[config.mk]
export PLATFORM = asap7
export DESIGN_NAME = bitty_fetch
export DESIGN_NICKNAME = d
export VERILOG_FILES = /design/src/rtl/bitty_pkg.sv /design/src/rtl/register.sv /design/src/rtl/bitty_fetch.sv
export SDC_FILE = /design/constraint.sdc
export NUM_CORES = 1
export LEC_CHECK = 0
export CAP_MARGIN = 20
export CORE_MARGIN = 0.75
export CORE_UTILIZATION = 50
export CORNER = BC
export CTS_CLUSTER_DIAMETER = 10
export DETAILED_ROUTE_END_ITERATION = 8
export DONT_BUFFER_PORTS = 1
export PLACE_DENSITY = 0.68
export SETUP_SLACK_MARGIN = 5.0
export SYNTH_ARGS = -nofsm -noshare
export SYNTH_HDL_FRONTEND = slang
export SYNTH_SLANG_ARGS = --single-unit
[constraint.sdc]
# times in ps, capacitances in fF
create_clock -name clk -period 252 [get_ports clk]
set_input_delay 12.6 -clock clk [delete_from_list [all_inputs] [get_ports clk]]
set_output_delay 12.6 -clock clk [all_outputs]
set_load 1 [all_outputs]
[src/rtl/bitty_pkg.sv]
// rtl/bitty_pkg.sv - shared constants and state encoding for the bitty fetch sequencer
package bitty_pkg;

  localparam int INSTR_W = 16;

  localparam logic [2:0] ST_IDLE      = 3'd0;
  localparam logic [2:0] ST_FETCH     = 3'd1;
  localparam logic [2:0] ST_LOAD      = 3'd2;
  localparam logic [2:0] ST_ISSUE     = 3'd3;
  localparam logic [2:0] ST_WAIT_DONE = 3'd4;
  localparam logic [2:0] ST_HALT      = 3'd5;

  typedef enum logic [2:0] {
    IDLE      = ST_IDLE,
    FETCH     = ST_FETCH,
    LOAD      = ST_LOAD,
    ISSUE     = ST_ISSUE,
    WAIT_DONE = ST_WAIT_DONE,
    HALT      = ST_HALT
  } state_t;

endpackage

[src/rtl/register.sv]
// rtl/register.sv - generic enabled register with synchronous active-high reset
module register #(
  parameter int W = 16
) (
  input  logic         clk,
  input  logic         reset,
  input  logic         en,
  input  logic [W-1:0] d,
  output logic [W-1:0] q
);

  always_ff @(posedge clk) begin
    if (reset)   q <= '0;
    else if (en) q <= d;
  end

endmodule

[src/rtl/bitty_fetch.sv]
// rtl/bitty_fetch.sv - walks PC over instruction memory, issues run/done handshakes to bitty core
module bitty_fetch
  import bitty_pkg::*;
#(
  parameter int ADDR_W  = 8,
  parameter int TIMEOUT = 64
) (
  input  logic               clk,
  input  logic               reset,
  input  logic               start,
  input  logic [ADDR_W-1:0]  start_addr,
  input  logic [ADDR_W-1:0]  end_addr,
  output logic [ADDR_W-1:0]  mem_addr,
  input  logic [INSTR_W-1:0] mem_data,
  output logic [INSTR_W-1:0] instruction,
  output logic               run,
  input  logic               done,
  output logic               busy,
  output logic               halted,
  output logic               err,
  output logic [15:0]        retired
);

  localparam int WD_W = $clog2(TIMEOUT);

  state_t            state, state_next;
  logic [ADDR_W-1:0] pc, end_pc;
  logic [WD_W-1:0]   wdog;
  logic              launch, accept, timeout, spurious;

  always_comb begin
    launch     = start && (state == IDLE || state == HALT);
    accept     = (state == WAIT_DONE) && done;
    // done wins over a coincident watchdog expiry
    timeout    = (state == WAIT_DONE) && !done && (wdog == WD_W'(TIMEOUT - 1));
    spurious   = done && (state != WAIT_DONE);
    state_next = state;
    case (state)
      IDLE, HALT: if (start) state_next = FETCH;
      FETCH:      state_next = LOAD;
      LOAD:       state_next = ISSUE;
      ISSUE:      state_next = WAIT_DONE;
      WAIT_DONE: begin
        if (done)         state_next = (pc == end_pc) ? HALT : FETCH;
        else if (timeout) state_next = HALT;
      end
      default:    state_next = IDLE;
    endcase
  end

  always_ff @(posedge clk) begin
    if (reset) begin
      state   <= IDLE;
      pc      <= '0;
      end_pc  <= '0;
      wdog    <= '0;
      run     <= 1'b0;
      err     <= 1'b0;
      retired <= '0;
    end else begin
      state <= state_next;
      run   <= (state_next == ISSUE);
      if (launch) begin
        pc      <= start_addr;
        end_pc  <= end_addr;
        retired <= '0;
      end else if (accept) begin
        retired <= retired + 16'd1;
        if (pc != end_pc) pc <= pc + 1'b1;
      end
      if (state != WAIT_DONE) wdog <= '0;
      else if (!done)         wdog <= wdog + 1'b1;
      if (timeout || spurious) err <= 1'b1;
      else if (launch)         err <= 1'b0;
    end
  end

  assign mem_addr = pc;
  assign busy     = (state == FETCH) || (state == LOAD) || (state == ISSUE) || (state == WAIT_DONE);
  assign halted   = (state == HALT);

  register #(.W(INSTR_W)) u_instr (
    .clk   (clk),
    .reset (reset),
    .en    (state == LOAD),
    .d     (mem_data),
    .q     (instruction)
  );

endmodule

==> flow_metrics.env, run 1 <==
export IMPL_avgSynthCellArea_um2=0.128
export IMPL_drc=0
export IMPL_dr_wl_m4_um=80
export IMPL_min_path_type="in2reg"
export IMPL_grt_first_pass_wirelength_mm=1.36
export IMPL_gp_congestion=0.533
export IMPL_synth_area_um2=42.3
export IMPL_multi_input_area_um2=21.1
export IMPL_stdcell_count=492
export IMPL_setup_viol=0
export IMPL_regArea_um2=17.2
export IMPL_dpl_worst_slack_ps=41.6
export IMPL_dp_hpwl_um=528
export IMPL_synth_simple_area_share=0.309
export IMPL_crit_family="simple AND/OR/NAND/NOR gates"
export IMPL_drt_wl_total_um=826
export IMPL_p_per_area_nw_per_um2=21900
export IMPL_synth_yosys_seq_area_share=0.407
export IMPL_tightestPinTransition_ps=118
export IMPL_gr_total_overflow=0
export IMPL_max_freq_mhz=4450
export IMPL_crit_path_end_kind="flip-flop"
export IMPL_status="finished, final reports clean"
export IMPL_p_switching_uw=315
export IMPL_async_reset_ff_frac=0
export IMPL_yosys_area_top_type="DFFHQNx1"
export IMPL_wl_m2_um=316
export IMPL_cts_root_buf="BUFx2"
export IMPL_first_global_vias=3115
export IMPL_synthDistinctLibCells=35
export IMPL_first_iter_violations=94
export IMPL_path_max_fanout=34
export IMPL_power_share_clock=0.330
export IMPL_yosys_area_share_xor_xnor=0.0693
export IMPL_path_buf_inv=3
export IMPL_cts_sinks=59
export IMPL_path_cells="BUFx3, INVx1, OR3x2, NAND2x1, OA211x2, BUFx2"
export IMPL_p_seq_frac=0.404
export IMPL_final_util=0.640
export IMPL_total_power_mw=1.14
export IMPL_fp_dieW_um=10.7
export IMPL_p_sw_frac=0.275
export IMPL_drv_cap=0
export IMPL_clk_pin_slew_ps=25
export IMPL_synth_area_leaders="DFFHQNx1, NAND2x1, OA211x2"
export IMPL_power_leakage_nw=33.1
export IMPL_drtPass1Iterations=3
export IMPL_num_antenna_cells=0
export IMPL_start_util=0.517
export IMPL_worst_path_max_delay_cell="OR3x2"
export IMPL_synth_compound_area_share=0.120
export IMPL_die_height_um=10.7
export IMPL_ys_flop_type="DFFHQNx1"
export IMPL_fp_coreArea_um2=81.8
export IMPL_grt_max_degree=35
export IMPL_maxSlewViolCount=0
export IMPL_critPathLaunchType="flip-flop"
export IMPL_final_nets=458
export IMPL_p_comb_frac=0.266
export IMPL_top_layer="M5"
export IMPL_final_common_cell="BUFx2"
export IMPL_worstPathRequired_ps=290
export IMPL_ir_drop_uv=6240
export IMPL_synth_warnings=1
export IMPL_grt_setup_unrepaired="no"
export IMPL_p_int_uw=830
export IMPL_ys_ff_latch=59
export IMPL_arrival_ps=262
export IMPL_synth_fa_ha_area_frac=0
export IMPL_tritoncts="built"
export IMPL_synth_fp_nets=366
export IMPL_post_drt_wl_per_cell_um=1.68
export IMPL_synth_comb_area_leader="simple AND/OR/NAND/NOR gates"
export IMPL_finalCritPeriodShare=0.892
export IMPL_fin_setup_tns_ps=0
export IMPL_ant_nets=0
export IMPL_top_level_ports=80
export IMPL_grt_usage=0.0929
export IMPL_slowest_delay_ps=58
export IMPL_timing_max_slew_rel_slack=0.632
export IMPL_nFillCells=421
export IMPL_postCtsSetupRepairBufs=0
export IMPL_synth_top_area_share=0.407
export IMPL_dieArea_um2=114
export IMPL_clk_latency_ps=46
export IMPL_period_needed_ps=225
export IMPL_port_buffers=0
export IMPL_final_setup_worst_slack_ps=27.2
export IMPL_post_cts_resized=0
export IMPL_skew_ps=4.25
export IMPL_most_common_layout_cells="BUFx2, DFFHQNx1, INVx1"
export IMPL_drive_gt1_frac=0.434
export IMPL_path_class="reg2reg"
export IMPL_clk_path_buf_depth=2
export IMPL_syn_instance_count=330
export IMPL_syn2layout_area_growth_pct=23.6
export IMPL_vias_per_cell=6.36
export IMPL_rows=33
export IMPL_routed_wl_m3_um=396
export IMPL_numCtsBuffers=9
export IMPL_hold_viol=0
export IMPL_placed_cells=380
export IMPL_vias=3127
export IMPL_cts_htree_levels=3
stage by stage:
| step | instance area, um^2 | hold WS (ps) |
|---|---|---|
| 2_1_floorplan | 42.3 | 21.5 |
| 3_3_place_gp | 42.9 | 10.0 |
| 3_5_place_dp | 42.9 | 10.2 |
| 4_1_cts | 52.3 | 0.810 |
| 5_1_grt | 52.3 | 0.280 |
| 6_report | 52.3 | 2.36 |
state kept, by name, indices dropped and copies added, names as in the netlist:
signal and flops:
end_pc 8, run 1, retired 16, u_instr.q 16
wdog 6, state 3, err 1, mem_addr 8
final cells by class:
type	count	share of cell area
multi-input cells	201	0.403
flip-flops and latches	59	0.329
repair buffers	102	0.146
clock buffers	15	0.0449
inverters	49	0.0410
well taps	66	0.0368
tightest hold or removal path, delay by kind of cell:
family,cells,cell delay [ps]
buf+inv,2,22
simple gates,1,13
compound gates,1,13
cells by family (layout without fill, tap and decap cells):
| family | count (synthesis) | in the layout |
|---|---|---|
| AO/OA/AOI/OAI | 44 | 44 |
| XOR/XNOR | 18 | 18 |
| buffers and inverters | 70 | 166 |
| flip-flops | 59 | 59 |
| AND/OR/NAND/NOR | 139 | 139 |
per-layer routing:
layer	GRT usage	up-vias
M7	0	-
M6	0	0
M5	0.0323	0
M4	0.0411	43
M3	0.181	170
M2	0.200	1629
M1	-	1285
cell usage after synthesis (2+ instances only):
| master | number |
|---|---|
| OR2x2 | 9 |
| OA211x2 | 26 |
| DFFHQNx1 | 59 |
| XOR2x2 | 11 |
| BUFx2 | 12 |
| NAND2x1 | 37 |
| OR3x1 | 19 |
| AND3x1 | 26 |
| INVx1 | 49 |
| AND4x1 | 5 |
| OAI21x1 | 8 |
| OR5x1 | 2 |
| OR4x1 | 13 |
| NOR2x1 | 8 |
| BUFx3 | 5 |
| AO21x1 | 5 |
| AND2x2 | 9 |
| BUFx6f | 4 |
| AND5x1 | 2 |
| XNOR2x2 | 4 |
| XNOR2x1 | 3 |
path summary, 6_finish.rpt:
kind | startpoint | slack, ps | end | cells after the start
worst max-delay path | state[2] | 27 | u_instr.q[1] | 6
worst max register to register | state[2] | 27 | u_instr.q[1] | 6
worst min-delay path | start_addr[6] | 2 | mem_addr[6] | 4
worst min register to register | retired[14] | 46 | retired[15] | 2
what timing repair did:
action / CTS / global route
hold endpoints to repair: 43 / 0
hold buffers: 97 / 0
endpoints found under the setup margin: 0 / 0
power by group through the flow:
stage / combinational [mW] / sequential (mW) / clock [mW]
6_report: 0.304 / 0.462 / 0.378
5_1_grt: 0.319 / 0.466 / 0.392
4_1_cts: 0.302 / 0.462 / 0.380
3_5_place_dp: 0.243 / 0.477 / 0
3_3_place_gp: 0.241 / 0.477 / 0
2_1_floorplan: 0.249 / 0.466 / 0
No activity file was read; power rests on OpenSTA's default activity.
==> run 2: changes to the inputs <==
--- a/config.mk
+++ b/config.mk
@@ -13,5 +13,5 @@
 export DETAILED_ROUTE_END_ITERATION = 8
 export DONT_BUFFER_PORTS = 1
-export PLACE_DENSITY = 0.68
+export PLACE_DENSITY = 0.7
 export SETUP_SLACK_MARGIN = 5.0
 export SYNTH_ARGS = -nofsm -noshare
==> constraint.sdc (replaced) <==
# times in ps, capacitances in fF
create_clock -name clk -period 200 [get_ports clk]
set_input_delay 10 -clock clk [delete_from_list [all_inputs] [get_ports clk]]
set_output_delay 10 -clock clk [all_outputs]
set_load 10 [all_outputs]
==> run 2 against run 1 <==
Cell area up 6.1%; critical path depth rose by 1; worst hold slack better by 0.47 ps; sequential power up 24%; power increased by 41%; via count grew 8.9%; global-route usage rose by 0.46 points; combinational power rose by 86%; sequential share of layout area down 1.9 points; count of clock-buffer cells in the layout unchanged; flip-flop and latch count is the same; clock power increased by 25%; critical endpoint is now u_instr.q[13].
==> flow_metrics.env, run 2 (same netlist as run 1, synthesis figures left out) <==
export IMPL_status="finished, final reports clean"
export IMPL_worstPathRequired_ps=236
export IMPL_vias=3404
export IMPL_post_drt_wl_per_cell_um=1.67
export IMPL_arrival_ps=230
export IMPL_postCtsSetupRepairBufs=0
export IMPL_num_antenna_cells=0
export IMPL_clk_pin_slew_ps=23
export IMPL_grt_usage=0.0975
export IMPL_drt_wl_total_um=878
export IMPL_skew_ps=3.74
export IMPL_crit_path_end_kind="flip-flop"
export IMPL_min_delay_start="start"
export IMPL_dp_hpwl_um=559
export IMPL_drv_cap=0
export IMPL_final_common_cell="BUFx2"
export IMPL_gr_total_overflow=0
export IMPL_rows=33
export IMPL_final_nets=492
export IMPL_ir_drop_uv=8360
export IMPL_cts_htree_levels=3
export IMPL_fp_coreArea_um2=81.8
export IMPL_placed_cells=410
export IMPL_syn2layout_area_growth_pct=31.2
export IMPL_period_needed_ps=193
export IMPL_most_common_layout_cells="BUFx2, DFFHQNx1, INVx1"
export IMPL_drive_gt1_frac=0.485
export IMPL_power_leakage_nw=37.2
export IMPL_nFillCells=435
export IMPL_fp_dieW_um=10.7
export IMPL_reg2reg_setup_slack_ps=7
export IMPL_gp_congestion=0.537
export IMPL_hold_viol=0
export IMPL_grt_first_pass_wirelength_mm=1.42
export IMPL_first_iter_violations=49
export IMPL_drtPass1Iterations=2
export IMPL_stdcell_count=526
export IMPL_cts_sinks=59
export IMPL_dieArea_um2=114
export IMPL_final_util=0.678
export IMPL_clk_latency_ps=45
export IMPL_crit_start="state[0]"
export IMPL_critPathLaunchType="flip-flop"
export IMPL_path_max_fanout=25
export IMPL_first_global_vias=3269
export IMPL_grt_setup_unrepaired="yes"
export IMPL_hold_depth=3
export IMPL_cts_root_buf="BUFx2"
export IMPL_top_regs="retired: 16 flops, u_instr.q: 16 flops"
export IMPL_clk_path_buf_depth=2
export IMPL_port_buffers=0
export IMPL_drc=0
export IMPL_p_per_area_nw_per_um2=29100
export IMPL_numCtsBuffers=9
export IMPL_ant_nets=0
export IMPL_finalCritPeriodShare=0.967
export IMPL_postLayoutCellArea_um2=55.5
export IMPL_timing_max_slew_rel_slack=0.773
export IMPL_setup_viol=0
export IMPL_die_height_um=10.7
export IMPL_reg2reg_from="state[0]"
export IMPL_fin_setup_tns_ps=0
export IMPL_path_class="reg2reg"
export IMPL_min_path_type="in2reg"
export IMPL_tritoncts="built"
export IMPL_max_freq_mhz=5170
export IMPL_tightestPinTransition_ps=72.5
export IMPL_grt_max_degree=26
export IMPL_reg2reg_depth=7
export IMPL_top_level_ports=80
export IMPL_maxSlewViolCount=0
export IMPL_vias_per_cell=6.47
export IMPL_placed_cell_area_um2=45.6
export IMPL_start_util=0.517
==> run 2: routing by layer <==
metal | GRT usage | part of all wire | wire length (um) | vias up
M1 | - | - | - | 1351
M2 | 0.202 | 0.37 | 324 | 1827
M3 | 0.203 | 0.50 | 440 | 180
M4 | 0.0314 | 0.088 | 77 | 46
M5 | 0.0372 | 0.041 | 36 | 0
M6 | 0 | 0 | 0 | 0
M7 | 0 | 0 | 0 | -
==> run 2: where the power goes <==
group          switching [mW]  internal [mW]  total (mW)
Combinational           0.322          0.243       0.566
Clock                   0.169          0.304       0.473
Sequential             0.0431          0.532       0.575
==> run 2: layout make-up <==
cell class | instances | area (um^2) | share of cell area
multi-input combinational | 201 | 21.1 | 0.380
tap | 66 | 1.92 | 0.0347
clock buffer | 15 | 2.35 | 0.0423
sequential | 59 | 17.2 | 0.310
inverter | 49 | 2.16 | 0.0389
timing repair buffer | 136 | 10.7 | 0.194
==> run 2: worst paths after layout <==
kind / end
worst max-delay path: u_instr.q[13]
worst min-delay path: mem_addr[5]
worst max register to register: u_instr.q[13]
worst min register to register: wdog[2]
==> run 2: critical path, stage by stage (launching register included) <==
cell      delay (ps)
DFFHQNx2          52
BUFx4f            19
INVx1             12
OR3x2             31
BUFx12f           18
NAND2x1           11
OA211x2           20
BUFx2             13
==> run 2: what timing repair did <==
item	4_1_cts	5_1_grt
gates resized for setup	1	5
pin swaps	0	1
hold endpoints to repair	42	1
endpoints found under the setup margin	1	19
hold buffers	100	1
cloned	0	0
==> run 2: metrics by stage <==
step                      hold slack (ps)  worst slack (ps)  total power [mW]
after floorplan                      18.9              8.55              1.03
after global placement               7.45              6.44              1.07
after detailed placement             7.73              4.58              1.07
after CTS                           0.554              7.17              1.61
after global routing                 1.54              5.11              1.66
final                                2.83              6.59              1.61
==> run 3: changes to the inputs <==
CTS_BUF_LIST = BUFx4_ASAP7_75t_R BUFx8_ASAP7_75t_R   (was not set)
==> run 3 against run 2 <==
Worst hold slack worse by 1.5 ps; wire length down 1.6%; cell area down 2.0%; final cell count down 0.19%; critical path depth unchanged; global-route usage down 0.058 points; combinational power down 1%; sequential power about the same; first-iteration DRC count down 4.1%.
==> flow_metrics.env, run 3 (same netlist as run 1, synthesis figures left out) <==
export IMPL_rr_endpoint="u_instr.q[9]"
export IMPL_tritoncts="built"
export IMPL_num_antenna_cells=0
export IMPL_ir_drop_uv=7170
export IMPL_fin_setup_tns_ps=0
export IMPL_timing_max_slew_rel_slack=0.773
export IMPL_most_common_layout_cells="BUFx2, DFFHQNx1, INVx1"
export IMPL_clk_latency_ps=45
export IMPL_hold_depth=4
export IMPL_path_cells="BUFx3, INVx1, OR3x2, BUFx6f, NAND2x1, OA211x2, BUFx2"
export IMPL_grt_first_pass_wirelength_mm=1.40
export IMPL_worst_path_max_delay_cell="DFFHQNx2"
export IMPL_numCtsBuffers=9
export IMPL_die_height_um=10.7
export IMPL_setup_viol=0
export IMPL_ant_nets=0
export IMPL_skew_ps=2.78
export IMPL_vias_per_cell=6.29
export IMPL_power_leakage_nw=35.9
export IMPL_top_regs="retired: 16 flops, u_instr.q: 16 flops"
export IMPL_final_common_cell="BUFx2"
export IMPL_placed_cells=410
export IMPL_rows=33
export IMPL_grt_max_degree=26
export IMPL_crit_family="buffers and inverters"
export IMPL_cts_sinks=59
export IMPL_fp_dieW_um=10.7
export IMPL_grt_setup_unrepaired="no"
export IMPL_maxSlewViolCount=0
export IMPL_drc=0
export IMPL_p_per_area_nw_per_um2=26600
export IMPL_crit_path_end_kind="flip-flop"
export IMPL_max_freq_mhz=5270
export IMPL_slowest_delay_ps=50
export IMPL_status="finished, final reports clean"
export IMPL_reg2reg_setup_slack_ps=10
export IMPL_reg2reg_from="state[0]"
export IMPL_arrival_ps=227
export IMPL_finalCritPeriodShare=0.948
export IMPL_drtPass1Iterations=3
export IMPL_clk_pin_slew_ps=17
export IMPL_period_needed_ps=190
export IMPL_crit_start="state[0]"
export IMPL_dp_hpwl_um=559
export IMPL_clk_path_buf_depth=2
export IMPL_drive_gt1_frac=0.481
export IMPL_drv_cap=0
export IMPL_hold_path_end="retired[7]"
export IMPL_worstPathRequired_ps=237
export IMPL_cts_htree_levels=3
export IMPL_port_buffers=0
export IMPL_tightestPinTransition_ps=72.5
export IMPL_critPathLaunchType="flip-flop"
export IMPL_dieArea_um2=114
export IMPL_post_drt_wl_per_cell_um=1.65
export IMPL_vias=3300
export IMPL_min_path_type="in2reg"
export IMPL_top_level_ports=80
export IMPL_syn2layout_area_growth_pct=28.5
export IMPL_start_util=0.517
export IMPL_grt_usage=0.0969
export IMPL_hold_viol=0
export IMPL_path_max_fanout=25
export IMPL_gr_total_overflow=0
export IMPL_drt_wl_total_um=864
export IMPL_path_class="reg2reg"
export IMPL_first_iter_violations=47
export IMPL_stdcell_count=525
export IMPL_path_buf_inv=4
export IMPL_nFillCells=447
export IMPL_reg2reg_depth=7
export IMPL_final_nets=491
export IMPL_gp_congestion=0.537
export IMPL_cts_root_buf="BUFx4"
export IMPL_min_delay_start="done"
export IMPL_first_global_vias=3231
export IMPL_fp_coreArea_um2=81.8
## run 3: cell types whose count changed in the layout (fill, tap and decap cells not counted), sizes merged
cell	before	now
INV	49	54
BUF	151	145
## run 3: how the worst max path moves through the flow
stage                              end  cells past startpoint
final                     u_instr.q[9]                      7
after global routing       mem_addr[1]                      6
after CTS                       halted                      4
after detailed placement   retired[12]                      5
after global placement     retired[12]                      5
after floorplan            retired[15]                      6
## run 3: repair_timing
item	4_1_cts	5_1_grt
gates resized for setup	0	3
hold buffers	98	1
hold endpoints to repair	41	1
endpoints found under the setup margin	0	12
setup buffers	0	1
## run 3: worst min-delay path: cells and delay by family
family / cells / cell delay (ps)
AOI/OAI and AO/OA: 1 / 7
buffers and inverters: 1 / 6
and+or+nand+nor: 2 / 35
## run 3: report_power, final
| part | internal (mW) | total, mW | switching, mW | leakage (nW) |
|---|---|---|---|---|
| clock | 0.140 | 0.308 | 0.168 | 1.07 |
| combinational | 0.239 | 0.559 | 0.320 | 25.2 |
| sequential | 0.535 | 0.578 | 0.0430 | 9.68 |
| total | 0.914 | 1.45 | 0.531 | 35.9 |
## run 3: area by class of cell
| type | count | area (um^2) | area share |
|---|---|---|---|
| clock inverter | 5 | 0.350 | 0.00644 |
| clock buffer | 10 | 1.09 | 0.0201 |
| timing repair buffer | 135 | 10.5 | 0.194 |
| sequential | 59 | 17.2 | 0.317 |
| tap | 66 | 1.92 | 0.0354 |
| inverter | 49 | 2.16 | 0.0397 |
| multi-input combinational | 201 | 21.1 | 0.388 |
## run 3: routing by layer
| metal | wire length (um) | track usage | vias up |
|---|---|---|---|
| M5 | 35 | 0.0372 | 0 |
| M7 | 0 | 0 | - |
| M4 | 88 | 0.0314 | 46 |
| M6 | 0 | 0 | 0 |
| M1 | - | - | 1348 |
| M3 | 428 | 0.200 | 196 |
| M2 | 312 | 0.203 | 1710 |
## run 3: metrics by stage
stage	setup slack [ps]	hold slack, ps	util	area, um^2	power [mW]
floorplan	8.55	18.9	-	42.3	1.03
global placement	6.44	7.45	0.557	45.6	1.07
detailed placement	4.58	7.73	0.557	45.6	1.07
CTS	6.25	0.525	0.662	54.2	1.44
global route	5.82	1.73	0.665	54.4	1.49
finish	10.3	1.33	0.665	54.4	1.45
